--- config.mk ---
export PLATFORM = ihp-sg13g2
export DESIGN_NAME = taillight_sequencer
export DESIGN_NICKNAME = d
export VERILOG_FILES = /design/src/rtl/taillight_pkg.sv /design/src/rtl/taillight_sync.sv /design/src/rtl/taillight_sequencer.sv
export SDC_FILE = /design/constraint.sdc
export NUM_CORES = 1
export LEC_CHECK = 0
export BUFFER_PORTS_ARGS = -buffer_cell sg13g2_buf_2
export CAP_MARGIN = 30
export CORE_MARGIN = 20
export CORE_UTILIZATION = 35
export DETAILED_ROUTE_END_ITERATION = 8
export SLEW_MARGIN = 15
export SYNTH_ARGS = -nofsm -noshare
export SYNTH_HDL_FRONTEND = slang
export SYNTH_SLANG_ARGS = --single-unit
--- constraint.sdc ---
create_clock -name in_clock -period 1.9 [get_ports in_clock]
set_clock_uncertainty 0.1 [all_clocks]
set_input_delay 0.19 -clock in_clock [delete_from_list [all_inputs] [get_ports in_clock]]
set_output_delay 0.19 -clock in_clock [all_outputs]
set_load 0.05 [all_outputs]
--- src/rtl/taillight_pkg.sv ---
`default_nettype none
// +--------------------------------------------------------------------+
// | taillight_pkg : mode encoding and defaults for taillight_sequencer |
// | Rev 1.0                                                            |
// +--------------------------------------------------------------------+
package taillight_pkg;

    localparam int MODE_W        = 2;
    localparam int DEFAULT_LAMPS = 3;

    localparam logic [MODE_W-1:0] MODE_IDLE   = 2'd0;
    localparam logic [MODE_W-1:0] MODE_LEFT   = 2'd1;
    localparam logic [MODE_W-1:0] MODE_RIGHT  = 2'd2;
    localparam logic [MODE_W-1:0] MODE_HAZARD = 2'd3;

    typedef enum logic [MODE_W-1:0] {
        M_IDLE   = MODE_IDLE,
        M_LEFT   = MODE_LEFT,
        M_RIGHT  = MODE_RIGHT,
        M_HAZARD = MODE_HAZARD
    } mode_t;

endpackage
`default_nettype wire

--- src/rtl/taillight_sync.sv ---
`default_nettype none
// +--------------------------------------------------------------------+
// | taillight_sync : STAGES-deep flop synchronizer, reset to RESET_VAL |
// | Rev 1.0                                                            |
// +--------------------------------------------------------------------+
module taillight_sync #(
    parameter int   STAGES    = 2,
    parameter logic RESET_VAL = 1'b0
) (
    input  logic clk,
    input  logic rst,
    input  logic d,
    output logic q
);

    logic [STAGES-1:0] sr;

    always_ff @(posedge clk) begin
        if (rst) begin
            sr <= {STAGES{RESET_VAL}};
        end else begin
            sr <= {sr[STAGES-2:0], d};
        end
    end

    assign q = sr[STAGES-1];

endmodule
`default_nettype wire

--- src/rtl/taillight_sequencer.sv ---
`default_nettype none
// +--------------------------------------------------------------------+
// | taillight_sequencer : Thunderbird-style sequential taillights      |
// | Optional brake overlay: define TAILLIGHT_BRAKE_EN.   Rev 1.0       |
// +--------------------------------------------------------------------+
module taillight_sequencer
    import taillight_pkg::*;
#(
    parameter int LAMPS       = DEFAULT_LAMPS,
    parameter int SYNC_STAGES = 2
) (
    input  logic             in_clock,
    input  logic             reset,
    input  logic             step_clock,
    input  logic             left_sw,
    input  logic             right_sw,
    input  logic             hazard_sw,
`ifdef TAILLIGHT_BRAKE_EN
    input  logic             brake_sw,
`endif
    output logic [LAMPS-1:0] lights_l,
    output logic [LAMPS-1:0] lights_r
);

    localparam int PHASE_W = $clog2(LAMPS + 1);

    logic               step_s, left_s, right_s, hazard_s, brake_s;
    logic               prev, tick;
    mode_t              mode, mode_nxt, req;
    logic [PHASE_W-1:0] phase, phase_nxt;
    logic [LAMPS-1:0]   therm, lights_l_nxt, lights_r_nxt;

    // Step sync resets high alongside prev, so a step_clock already high at
    // reset release is never mistaken for a rising edge.
    taillight_sync #(.STAGES(SYNC_STAGES), .RESET_VAL(1'b1)) u_sync_step (
        .clk(in_clock), .rst(reset), .d(step_clock), .q(step_s));
    taillight_sync #(.STAGES(SYNC_STAGES), .RESET_VAL(1'b0)) u_sync_left (
        .clk(in_clock), .rst(reset), .d(left_sw), .q(left_s));
    taillight_sync #(.STAGES(SYNC_STAGES), .RESET_VAL(1'b0)) u_sync_right (
        .clk(in_clock), .rst(reset), .d(right_sw), .q(right_s));
    taillight_sync #(.STAGES(SYNC_STAGES), .RESET_VAL(1'b0)) u_sync_hazard (
        .clk(in_clock), .rst(reset), .d(hazard_sw), .q(hazard_s));
`ifdef TAILLIGHT_BRAKE_EN
    taillight_sync #(.STAGES(SYNC_STAGES), .RESET_VAL(1'b0)) u_sync_brake (
        .clk(in_clock), .rst(reset), .d(brake_sw), .q(brake_s));
`else
    assign brake_s = 1'b0;
`endif

    always_ff @(posedge in_clock) begin
        if (reset) begin
            mode     <= M_IDLE;
            phase    <= '0;
            prev     <= 1'b1;
            lights_l <= '0;
            lights_r <= '0;
        end else begin
            mode     <= mode_nxt;
            phase    <= phase_nxt;
            prev     <= step_s;
            lights_l <= lights_l_nxt;
            lights_r <= lights_r_nxt;
        end
    end

    always_comb begin
        tick      = step_s & ~prev;
        req       = M_IDLE;
        mode_nxt  = mode;
        phase_nxt = phase;

        if (hazard_s | (left_s & right_s)) begin
            req = M_HAZARD;
        end else if (left_s) begin
            req = M_LEFT;
        end else if (right_s) begin
            req = M_RIGHT;
        end

        if (tick) begin
            if (req == mode) begin
                case (mode)
                    M_LEFT, M_RIGHT: phase_nxt = (phase == PHASE_W'(LAMPS)) ? '0 : phase + 1'b1;
                    M_HAZARD:        phase_nxt = (phase == '0) ? PHASE_W'(1) : '0;
                    default:         phase_nxt = '0;
                endcase
            end else begin
                mode_nxt  = req;
                phase_nxt = '0;
            end
        end

        for (int i = 0; i < LAMPS; i++) begin
            therm[i] = (i < int'(phase_nxt));
        end

        lights_l_nxt = '0;
        lights_r_nxt = '0;
        case (mode_nxt)
            M_LEFT:   lights_l_nxt = therm;
            M_RIGHT:  lights_r_nxt = therm;
            M_HAZARD: begin
                lights_l_nxt = {LAMPS{phase_nxt == PHASE_W'(1)}};
                lights_r_nxt = {LAMPS{phase_nxt == PHASE_W'(1)}};
            end
            default: ;
        endcase

        // Brake lights every side not used for signalling; hazard wins.
        if (brake_s) begin
            case (mode_nxt)
                M_IDLE: begin
                    lights_l_nxt = '1;
                    lights_r_nxt = '1;
                end
                M_LEFT:  lights_r_nxt = '1;
                M_RIGHT: lights_l_nxt = '1;
                default: ;
            endcase
        end
    end

endmodule
`default_nettype wire

# [Yosys cells after proc, flatten, opt, wreduce, memory -nomap -nowiden]
# Index checks and enable logic that the tools add are counted.
[totals] reg_bits=19 latchBits=0 ram_bits=0 romBits=0 inputBits=6 output_inout_bits=6 elab_cells=40 memories=0
[op_classes] add_sub_neg=1 n_mul=0 div=0 magnitude_cmp=3 eq_ne=9 shift=0 mux=12 n_bitwise=4 n_reduce_logical=2
[ops] operator="2-bit 2-to-1 mux" n=8
[ops] operator="3-bit one-hot mux with 2 select lines" n=2
[ops] operator="2-bit == test (second input constant)" n=5
[ops] operator="2-bit by 1-bit == test with 1-bit output (second input constant)" n=3
[ops] operator="1-bit by 2-bit less-than comparator with 1-bit output (first input constant)" n=2
[ops] operator="2-bit one-hot mux with 2 select lines" n=1
[ops] operator="2-bit by 1-bit adder with 2-bit output (second input constant)" n=1
[ops] operator="1-bit bitwise AND" n=2
[ops] operator="2-bit == test" n=1
[ops] operator="2-bit logical NOT" n=1
[ops] operator="2-bit less-than comparator (first input constant)" n=1
[ops] operator="2-bit OR reduction" n=1
[ops] operator="1-bit 2-to-1 mux" n=1
[ops] operator="1-bit inverter" n=1
[ops] operator="1-bit bitwise OR" n=1

# [Depth between registers and ports, before layout]
# Gate-level depths: netlist of run 1.
[depth] ltp_word=8 ltp_mapped=6 depth_no_buf=5

# [Cells and area by module]
# Synthesis of run 1 repeated with hierarchy kept, for this count alone.
[unflattened] hier_cells=94 area_unflattened_um2=1676.5
[modules_own_cells] module="taillight_sequencer" instances=1 cells_per_inst=74 area_each_um2=1183.0 seq_area_each_um2=538.9
[modules_own_cells] module="taillight_sync" instances=4 cells_per_inst=5 area_each_um2=123.4 seq_area_each_um2=98.0

# [Least setup slack after synthesis of run 1]
# No wires, ideal clock.
[synth_timing] path_type="reg2reg" start="register u_sync_step.sr[1]" end="register lights_l[1]" setup_ns=0.117 arrival_time_ns=0.822 required_ns=1.683 path_slack_ns=0.861 stages_incl_launch_ff=6 n_path_buf=0 synth_period_minus_slack_ns=1.039 cell_sequence="dfrbpq_1 nor2b_2 mux2_2 and3_1 and4_1 a21o_1"
[synth_via] elab_chain_cells=4 word_cells_on_any_way=8 cone_classes="order compare: 1; eq/ne: 3; mux: 3; bitwise: 1"
[synth_rtl] element="from (decl)" line="taillight_sync.sv:16" rtl="logic [STAGES-1:0] sr;"
[synth_rtl] element="from (signal assigned)" line="taillight_sync.sv:20" rtl="sr <= {STAGES{RESET_VAL}};"
[synth_rtl] element="from (signal assigned)" line="taillight_sync.sv:22" rtl="sr <= {sr[STAGES-2:0], d};"
[synth_rtl] element="1-bit bitwise AND *" line="taillight_sequencer.sv:67" rtl="tick = step_s & ~prev;"
[synth_rtl] element="2-bit 2-to-1 mux" line="taillight_sequencer.sv:80" rtl="if (tick) begin"
[synth_rtl] element="1-bit by 2-bit less-than comparator with 1-bit output, or another cell as far along" line="taillight_sequencer.sv:94" rtl="therm[i] = (i < int'(phase_nxt));"
[synth_rtl] element="3-bit one-hot mux with 2 select lines *" line="taillight_sequencer.sv:99" rtl="case (mode_nxt)"
[synth_rtl] element="to (signal assigned)" line="taillight_sequencer.sv:61" rtl="lights_l <= lights_l_nxt;"
[synth_rtl] element="to (decl)" line="taillight_sequencer.sv:21" rtl="output logic [LAMPS-1:0] lights_l,"
# Every way passes the cells marked *; elsewhere a longest branch is shown, timed or not.
# A chain may end at the register's enable or synchronous reset.

# [Worst setup path after layout of run 1]
[layout_timing] start="register u_sync_step.sr[1]" end="register lights_r[2]"
[layout_via] elab_chain_cells=4 word_cells_on_any_way=8 cone_classes="order compare: 1; eq/ne: 3; mux: 3; bitwise: 1"
[layout_rtl] element="1-bit bitwise AND *" line="taillight_sequencer.sv:67"
[layout_rtl] element="2-bit 2-to-1 mux" line="taillight_sequencer.sv:80"
[layout_rtl] element="2-bit less-than comparator, or another cell as far along" line="taillight_sequencer.sv:94"
[layout_rtl] element="3-bit one-hot mux with 2 select lines *" line="taillight_sequencer.sv:99"
[layout_rtl] element="to (signal assigned)" line="taillight_sequencer.sv:62" rtl="lights_r <= lights_r_nxt;"
[layout_rtl] element="to (decl)" line="taillight_sequencer.sv:22" rtl="output logic [LAMPS-1:0] lights_r"
# Marked as above.

==> reports/qor.yml, run 1 <==
setup_path:
  critPathBufInv: 0
  critical_path.cell_chain: "nor2b_2 -> nand4_1 -> and3_1 -> nor4_1"
  cp_capture_type: "flop"
  critPathTopFamily: "simple AND/OR/NAND/NOR gates"
  cp_slowest_stage_delay_ns: 0.33
  worst_path_max_delay_cell: "sg13g2_nand4_1"
  required_time_of_the_critical_path_ns: 1.85
  cp-start-kind: "flop"
  cp.arrival_ns: 1.19
  critical_path_class: "flop to flop"
  path_max_fanout: 8
sta:
  setup-tns-final_ns: 0
  fanout_violations: 0
  rsz0062_at_grt: "false"
  timing_worst_slew_pin_value_ns: 0.342
  post-route-period-util_pct: 65.5
  final_max_slew_viol_count: 0
  period_needed_ns: 1.24
  finalSetupViolations: 0
  final-hold-violation-count: 0
  max-slew-margin-rel_pct: 86.4
  fmaxAchievable_mhz: 803
global_route:
  antenna_found_initial: 0
  via_count_of_the_first_global_routing_pass: 555
  grt_pass1_wl_um: 3380
  leftover_overflow_at_the_end_of_global_routing: 0
  grt_use_total_pct: 2.97
  grt_max_degree: 9
synthesis:
  synth.avg_cell_area_sq_um: 19.0
  netlist_top_cells_area: "sg13g2_dfrbpq_1 (61%), sg13g2_nor2b_1 (3.6%), sg13g2_a21oi_1 (3.0%), sg13g2_nor2_1 (2.9%), sg13g2_mux2_2 (2.6%)"
  basic_gate_share_of_the_synthesized_area_counting_and_or_nand_and_nor_cells_pct: 26.8
  synthCells: 80
  synth.cell_area_sq_um: 1520
  ys.warnings.count: 1
  ys_seq_area_share_pct: 61.3
  synth-compound-area-share_pct: 5.97
  yosys.cell_types.count: 26
  synth_comb_area_leader: "simple AND/OR/NAND/NOR gates"
  yosys.area_share.xor_xnor_pct: 0
  synth_top_cell_area_share_pct: 61.3
  post_synth_mux_area_share_pct: 2.63
  synth.largest_area_cell: "sg13g2_dfrbpq_1"
  synth.ff_latch_count: 19
cells_and_area:
  synthToLayoutAreaGrowth_pct: 17.9
  diodes: 0
  drive_above_1_share_pct: 19.3
  multiInputGateArea_sq_um: 537
  nFillCells: 250
  final_design_area_no_fill_sq_um: 1790
  finish.net_count: 121
  register_area_sq_um: 931
clocking:
  htree_levels: 2
  clock_transition_at_the_register_clock_pins_on_the_worst_setup_and_hold_paths_after_cts_ns: 0.05
  numClockSinks: 19
  clk_root_buffer_cell: "sg13g2_buf_2"
  cts_inserted_buffers: 5
  cts_tree: "built"
  number_of_buffers_inserted_for_hold_repair_after_clock_tree_synthesis: 0
  cts-resized-gates: 0
  worstSkewPairLatency_ns: 0.19
  cts_setup_buffers: 0
  cts_buffer_depth: 2
placement:
  numPortBuffers: 11
  globalplace.congestion: 0.493
  place.detailed.hpwl_um: 1550
  detailed_place.area_sq_um: 1740
floorplan:
  die-height_um: 106
  num_tap_cells: 0
  die_outline_area_sq_um: 11200
  fp.dieW_um: 106
  core_sq_um: 3950
  std_cell_rows: 16
  start_util_pct: 38.5
  io_pins: 12
power:
  p_leak_nw: 139
  power_density_nw_per_um2: 393
  vdd.ir_drop.worst_mv: 1.92
drt:
  wl_per_instance_um: 17.6
  drc_errors: 0
  initialDrtViolationCount: 27
  firstDrtPassIters: 4
  avgViaCountPerCell: 4.96
  drtAntennaViolNets: 0
  drt-total-wl_um: 2010
  num_vias: 565
outcome:
  status: "complete, no violations"
worst_hold_path:
  hold_path.class: "input pin to flop"
flow_run:
  cap_violations: 0
## cell usage in the layout (no fill, tap or decap), types with 4 or more instances in the layout
master / netlist / layout
sg13g2_nand2_1: 5 / 5
sg13g2_buf_2: 1 / 16
sg13g2_a21oi_1: 5 / 5
sg13g2_tiehi: 1 / 19
sg13g2_dfrbpq_1: 19 / 19
sg13g2_nor2_1: 6 / 6
sg13g2_nor2b_1: 6 / 6
sg13g2_or2_1: 4 / 4
sg13g2_inv_1: 5 / 6
## path summary, 6_finish.rpt
kind	from	depth (start not counted)	slack, ns	to
max	u_sync_step.sr[1]$_SDFF_PP1_	4	0.66	lights_r[2]$_SDFF_PP0_
min	reset	2	0.03	phase[0]$_SDFF_PP0_
max reg2reg	u_sync_step.sr[1]$_SDFF_PP1_	4	0.66	lights_r[2]$_SDFF_PP0_
min reg2reg	u_sync_right.sr[0]$_SDFF_PP0_	1	0.16	u_sync_right.sr[1]$_SDFF_PP0_
## power by group
| part | internal (W) | total (W) | switching (W) |
|---|---|---|---|
| logic | 0.0000110 | 0.0000245 | 0.0000134 |
| registers | 0.000541 | 0.000544 | 0.00000312 |
| clock network | 0.0000538 | 0.000136 | 0.0000818 |
## logic make-up (layout without fill, tap and decap cells)
kind of cell,count (synthesis),in the layout
AND/OR/NAND/NOR,42,42
flip-flops,19,19
AO/OA/AOI/OAI,9,9
buffers and inverters,7,23
multiplexers,2,2
other,1,19
## per-stage QoR
step | worst slack [ns] | cells | utilization, % | power (W) | hold slack, ns
after floorplan | 0.861 | 98 | - | 0.000570 | 0.146
after global placement | 0.713 | 108 | 44.1 | 0.000576 | 0.148
after detailed placement | 0.669 | 108 | 44.1 | 0.000577 | 0.148
after CTS | 0.645 | 114 | 45.4 | 0.000713 | 0.0245
after global routing | 0.554 | 114 | 45.4 | 0.000735 | 0.0123
final | 0.655 | 114 | 45.4 | 0.000705 | 0.0320
## Yosys cell counts, drive strengths merged
cell type	number
a21o	2
a21oi	5
a22oi	1
and2	2
and3	3
and4	1
buf	2
dfrbpq	19
inv	5
mux2	2
nand2	5
nand2b	1
nand3	1
nand4	2
nor2	6
nor2b	7
nor3	4
nor4	2
o21ai	1
or2	6
or3	2
tiehi	1
## layout make-up
type	instances	area share, %
clock buffer	5	2.53
multi-input combinational	53	30.0
clock inverter	1	0.304
tie	19	7.70
inverter	5	1.52
timing repair buffer	12	5.98
sequential	19	52.0
## registers in the layout, summed over array words and instances, names as in the netlist
name and cells:
lights_l 3, prev 1, u_sync_step.sr 2, u_sync_right.sr 2
u_sync_hazard.sr 2, lights_r 3, phase 2, u_sync_left.sr 2
mode 2
## per-layer routing
metal,track usage [%],vias to the layer above,wire (um)
Metal1,-,332,-
Metal2,7.72,220,1100
Metal3,4.56,13,884
Metal4,0,0,29
Metal5,0,-,0
## worst reg2reg max path, stage by stage, from the launching register on
cell             delay, ns
sg13g2_dfrbpq_1       0.20
sg13g2_nor2b_2        0.18
sg13g2_nand4_1        0.33
sg13g2_and3_1         0.17
sg13g2_nor4_1         0.13
Note: power is estimated with default switching activity, not from simulation.
==> run 2: changes to the inputs <==
ABC_AREA = 1   (was unset)
clock period = 1.1 ns   (was 1.9 ns; I/O delays follow)
==> run 2 against run 1 <==
  * Wire length rose by 32%
  * The flow now finishes with violations (setup timing)
  * Highest routed layer unchanged
  * Count of clock-buffer cells in the layout did not move
  * Critical path type unchanged
  * Critical path depth rose by 4
==> reports/qor.yml, run 2 <==
global_route:
  via_count_of_the_first_global_routing_pass: 718  # was 555
  leftover_overflow_at_the_end_of_global_routing: 0  # unchanged
  grt_use_total_pct: 3.54  # was 2.97%
  grt_pass1_wl_um: 4140  # was 3380 um
  antenna_found_initial: 0  # unchanged
  grt_max_degree: 8  # was 9
placement:
  numPortBuffers: 11  # unchanged
  globalplace.congestion: 0.474  # was 0.493
  detailed_place.area_sq_um: 1860  # was 1740 sq um
  place.detailed.hpwl_um: 1870  # was 1550 um
sta:
  period_needed_ns: 1.17  # was 1.24 ns
  rsz0062_at_grt: "true"  # was false
  timing_worst_slew_pin_value_ns: 0.152  # was 0.342 ns
  final_max_slew_viol_count: 0  # unchanged
  whs_ns: 0.163  # was 0.0320 ns
  max-slew-margin-rel_pct: 94.0  # was 86.4%
  final-hold-violation-count: 0  # unchanged
  finalSetupViolations: 6  # was 0
  fanout_violations: 0  # unchanged
  post-route-period-util_pct: 106  # was 65.5%
  postLayoutSetupSlackWorst_ns: -0.0687  # was 0.655 ns
  fmaxAchievable_mhz: 856  # was 803 MHz
synthesis:
  synth-compound-area-share_pct: 6.48  # was 5.97%
  synth.cell_area_sq_um: 1540  # was 1520 sq um
  synth.most_common_cell: "sg13g2_dfrbpq_1"  # unchanged
  ys_seq_area_share_pct: 60.4  # was 61.3%
  synth.largest_area_cell: "sg13g2_dfrbpq_1"  # unchanged
  synth_top_cell_area_share_pct: 60.4  # was 61.3%
  netlist_top_cells_area: "sg13g2_dfrbpq_1 (60%), sg13g2_nand2_1 (6.6%), sg13g2_nor2_1 (5.7%), sg13g2_a21oi_1 (5.3%), sg13g2_xnor2_1 (4.7%)"  # was sg13g2_dfrbpq_1 (61%), sg13g2_nor2b_1 (3.6%), sg13g2_a21oi_1 (3.0%), sg13g2_nor2_1 (2.9%), sg13g2_mux2_2 (2.6%)
  ys.warnings.count: 1  # unchanged
  yosys.area_share.xor_xnor_pct: 4.71  # was 0%
  synth_comb_area_leader: "simple AND/OR/NAND/NOR gates"  # unchanged
  synthCells: 92  # was 80
  yosys_most_used_dff: "sg13g2_dfrbpq_1"  # unchanged
  post_synth_mux_area_share_pct: 0  # was 2.63%
  yosys-top-cells-count: "sg13g2_dfrbpq_1 (19), sg13g2_nand2_1 (14), sg13g2_nor2_1 (12)"  # was sg13g2_dfrbpq_1 (19), sg13g2_nor2_1 (6), sg13g2_nor2b_1 (6)
  basic_gate_share_of_the_synthesized_area_counting_and_or_nand_and_nor_cells_pct: 23.2  # was 26.8%
  yosys.cell_types.count: 16  # was 26
  synth.avg_cell_area_sq_um: 16.7  # was 19.0 sq um
  synth.ff_latch_count: 19  # unchanged
cells_and_area:
  multiInputGateArea_sq_um: 602  # was 537 sq um
  layout_commonest_cell: "sg13g2_tiehi"
  finish.net_count: 156  # was 121
  top_regs: "lights_l: 3 flops, lights_r: 3 flops"  # unchanged
  diodes: 0  # unchanged
  synthToLayoutAreaGrowth_pct: 37.3  # was 17.9%
  nFillCells: 234  # was 250
  commonest_cells_after_routing_fill_and_taps_aside: "sg13g2_tiehi (19), sg13g2_buf_2 (17), sg13g2_buf_1 (16), sg13g2_dfrbpq_1 (15), sg13g2_inv_1 (11)"  # was sg13g2_dfrbpq_1 (19), sg13g2_tiehi (19), sg13g2_buf_2 (16)
  register_area_sq_um: 938  # was 931 sq um
  drive_above_1_share_pct: 28.2  # was 19.3%
  final_design_area_no_fill_sq_um: 2120  # was 1790 sq um
clocking:
  htree_levels: 2  # unchanged
  cts_inserted_buffers: 5  # unchanged
  cts_tree: "built"  # unchanged
  numClockSinks: 19  # unchanged
  worstSkewPairLatency_ns: 0.19  # about the same
  clk_root_buffer_cell: "sg13g2_buf_2"  # unchanged
  cts_buffer_depth: 2  # unchanged
  clock_transition_at_the_register_clock_pins_on_the_worst_setup_and_hold_paths_after_cts_ns: 0.05  # about the same
floorplan:
  die_outline_area_sq_um: 11300  # was 11200 sq um
  start_util_pct: 38.7  # was 38.5%
  io_pins: 12  # unchanged
  die-height_um: 106  # about the same
  fp.dieW_um: 106  # about the same
  num_tap_cells: 0  # unchanged
  std_cell_rows: 16  # unchanged
  core_sq_um: 3980  # was 3950 sq um
setup_path:
  cp_slowest_stage_delay_ns: 0.20  # was 0.33 ns
  critical-path-top-cell-by-count: "sg13g2_nand3_1"
  path_max_fanout: 6  # was 8
  critical_path_class: "flop to flop"  # unchanged
  rr_startpoint: "u_sync_hazard.sr[1]$_SDFF_PP0_"  # was u_sync_step.sr[1]$_SDFF_PP1_
  cp_capture_type: "flop"  # unchanged
  worst_path_max_delay_cell: "sg13g2_dfrbpq_2"  # was sg13g2_nand4_1
  critical_path.cell_chain: "nor2_2 -> xnor2_1 -> nand3_1 -> nand2_1 -> nand2_2 -> nand3_1 -> buf_4 -> a21oi_1"  # was nor2b_2 -> nand4_1 -> and3_1 -> nor4_1
  cp-start-kind: "flop"  # unchanged
  cp-startpoint: "u_sync_hazard.sr[1]$_SDFF_PP0_"  # was u_sync_step.sr[1]$_SDFF_PP1_
  required_time_of_the_critical_path_ns: 1.07  # was 1.85 ns
  cp.arrival_ns: 1.14  # was 1.19 ns
drt:
  dr_wl_metal4_um: 36  # was 29 um
  firstDrtPassIters: 4  # unchanged
  drtAntennaViolNets: 0  # unchanged
  wl_per_instance_um: 17.8  # was 17.6 um
  drt-metal2-wl_um: 1650  # was 1100 um
  initialDrtViolationCount: 33  # was 27
  drc_errors: 0  # unchanged
  drt-total-wl_um: 2660  # was 2010 um
  wl_metal3_um: 976  # was 884 um
  num_vias: 691  # was 565
  avgViaCountPerCell: 4.64  # was 4.96
power:
  sequentialPowerShare_pct: 75.0  # was 77.3%
  switch_share_pct: 14.9  # was 14.0%
  p_comb_share_pct: 6.5  # was 3.5%
  vdd.ir_drop.worst_mv: 3.18  # was 1.92 mV
  internal_power_w: 0.00107  # was 0.000606 W
  power.net_switching_w: 0.000188  # was 0.0000984 W
  p_leak_nw: 126  # was 139 nW
  power_density_nw_per_um2: 594  # was 393 nW/um^2
  clock_share_of_power_pct: 18.6  # was 19.3%
outcome:
  status: "finished, violations left"  # was complete, no violations
  violations_in_the_final_reports: "setup timing"
worst_hold_path:
  critical_hold_path_startpoint: "u_sync_left.sr[0]$_SDFF_PP0_"  # was reset
  hold_path.class: "flop to flop"  # was input pin to flop
flow_run:
  cap_violations: 0  # unchanged
## run 2: cell count changes after synthesis, moves of 3 or more
cell,before,now
sg13g2_nand2_1,5,14
sg13g2_or2_1,4,0
sg13g2_and3_1,3,0
sg13g2_a21oi_1,5,9
sg13g2_xnor2_1,0,5
sg13g2_nand3_1,1,5
sg13g2_inv_1,5,10
sg13g2_nor2_1,6,12
## run 2: stage by stage
| stage | total power [W] | util, % | setup WS (ns) | TNS [ns] | instances |
|---|---|---|---|---|---|
| floorplan | 0.000994 | - | 0.00825 | 0 | 110 |
| global placement | 0.00101 | 46.7 | -0.0831 | -0.434 | 133 |
| detailed placement | 0.00102 | 46.7 | -0.123 | -0.643 | 133 |
| CTS | 0.00126 | 51.7 | -0.0348 | -0.196 | 146 |
| global route | 0.00130 | 53.2 | -0.159 | -0.959 | 149 |
| finish | 0.00126 | 53.2 | -0.0687 | -0.347 | 149 |
## run 2: routing by layer
metal / part of all wire (%) / track usage (%) / vias up
Metal1: - / - / 395
Metal3: 37 / 4.90 / 12
Metal4: 1.4 / 0 / 0
Metal2: 62 / 9.93 / 284
Metal5: 0 / 0 / -
## run 2: worst paths after layout
kind         slack (ns)                            to  cells after the start
max               -0.07        lights_r[0]$_SDFF_PP0_                      8
min                0.16  u_sync_left.sr[1]$_SDFF_PP0_                      1
max reg2reg       -0.07        lights_r[0]$_SDFF_PP0_                      8
min reg2reg        0.16  u_sync_left.sr[1]$_SDFF_PP0_                      1
## run 2: power by group through the flow
stage	clock network, W	logic, W	registers [W]
2_1_floorplan	0	0.0000402	0.000953
3_3_place_gp	0	0.0000589	0.000954
3_5_place_dp	0	0.0000607	0.000955
4_1_cts	0.000242	0.0000753	0.000942
5_1_grt	0.000264	0.0000905	0.000942
6_report	0.000233	0.0000812	0.000943
## run 2: cell families (layout without fill, tap and decap cells)
logic type	Yosys count	count (layout)
AND/OR/NAND/NOR	44	44
flip-flops	19	19
buffers and inverters	12	51
AO/OA/AOI/OAI	11	11
XOR/XNOR	5	5
other	1	19
## run 2: critical path, delay by kind of cell, from the launching register on
kind / cells / cell delay [ns]
AO/OA/AOI/OAI: 1 / 0.07
XOR/XNOR: 1 / 0.12
buffers and inverters: 1 / 0.12
flip-flops: 1 / 0.20
AND/OR/NAND/NOR: 5 / 0.46
## run 2: layout make-up
type	instances	area share, %
Tie cell	19	6.52
Clock inverter	1	0.257
Inverter	11	3.09
Clock buffer	5	2.14
Timing Repair Buffer	34	15.2
Multi-Input combinational cell	60	28.5
Sequential cell	19	44.3
## run 2: timing repair
item	4_1_cts	5_1_grt
gates resized for setup	13	8
pin swaps	6	7
setup buffers	2	3
endpoints found under the hold margin	8	0
hold buffers	5	0
endpoints found under the setup margin	7	8
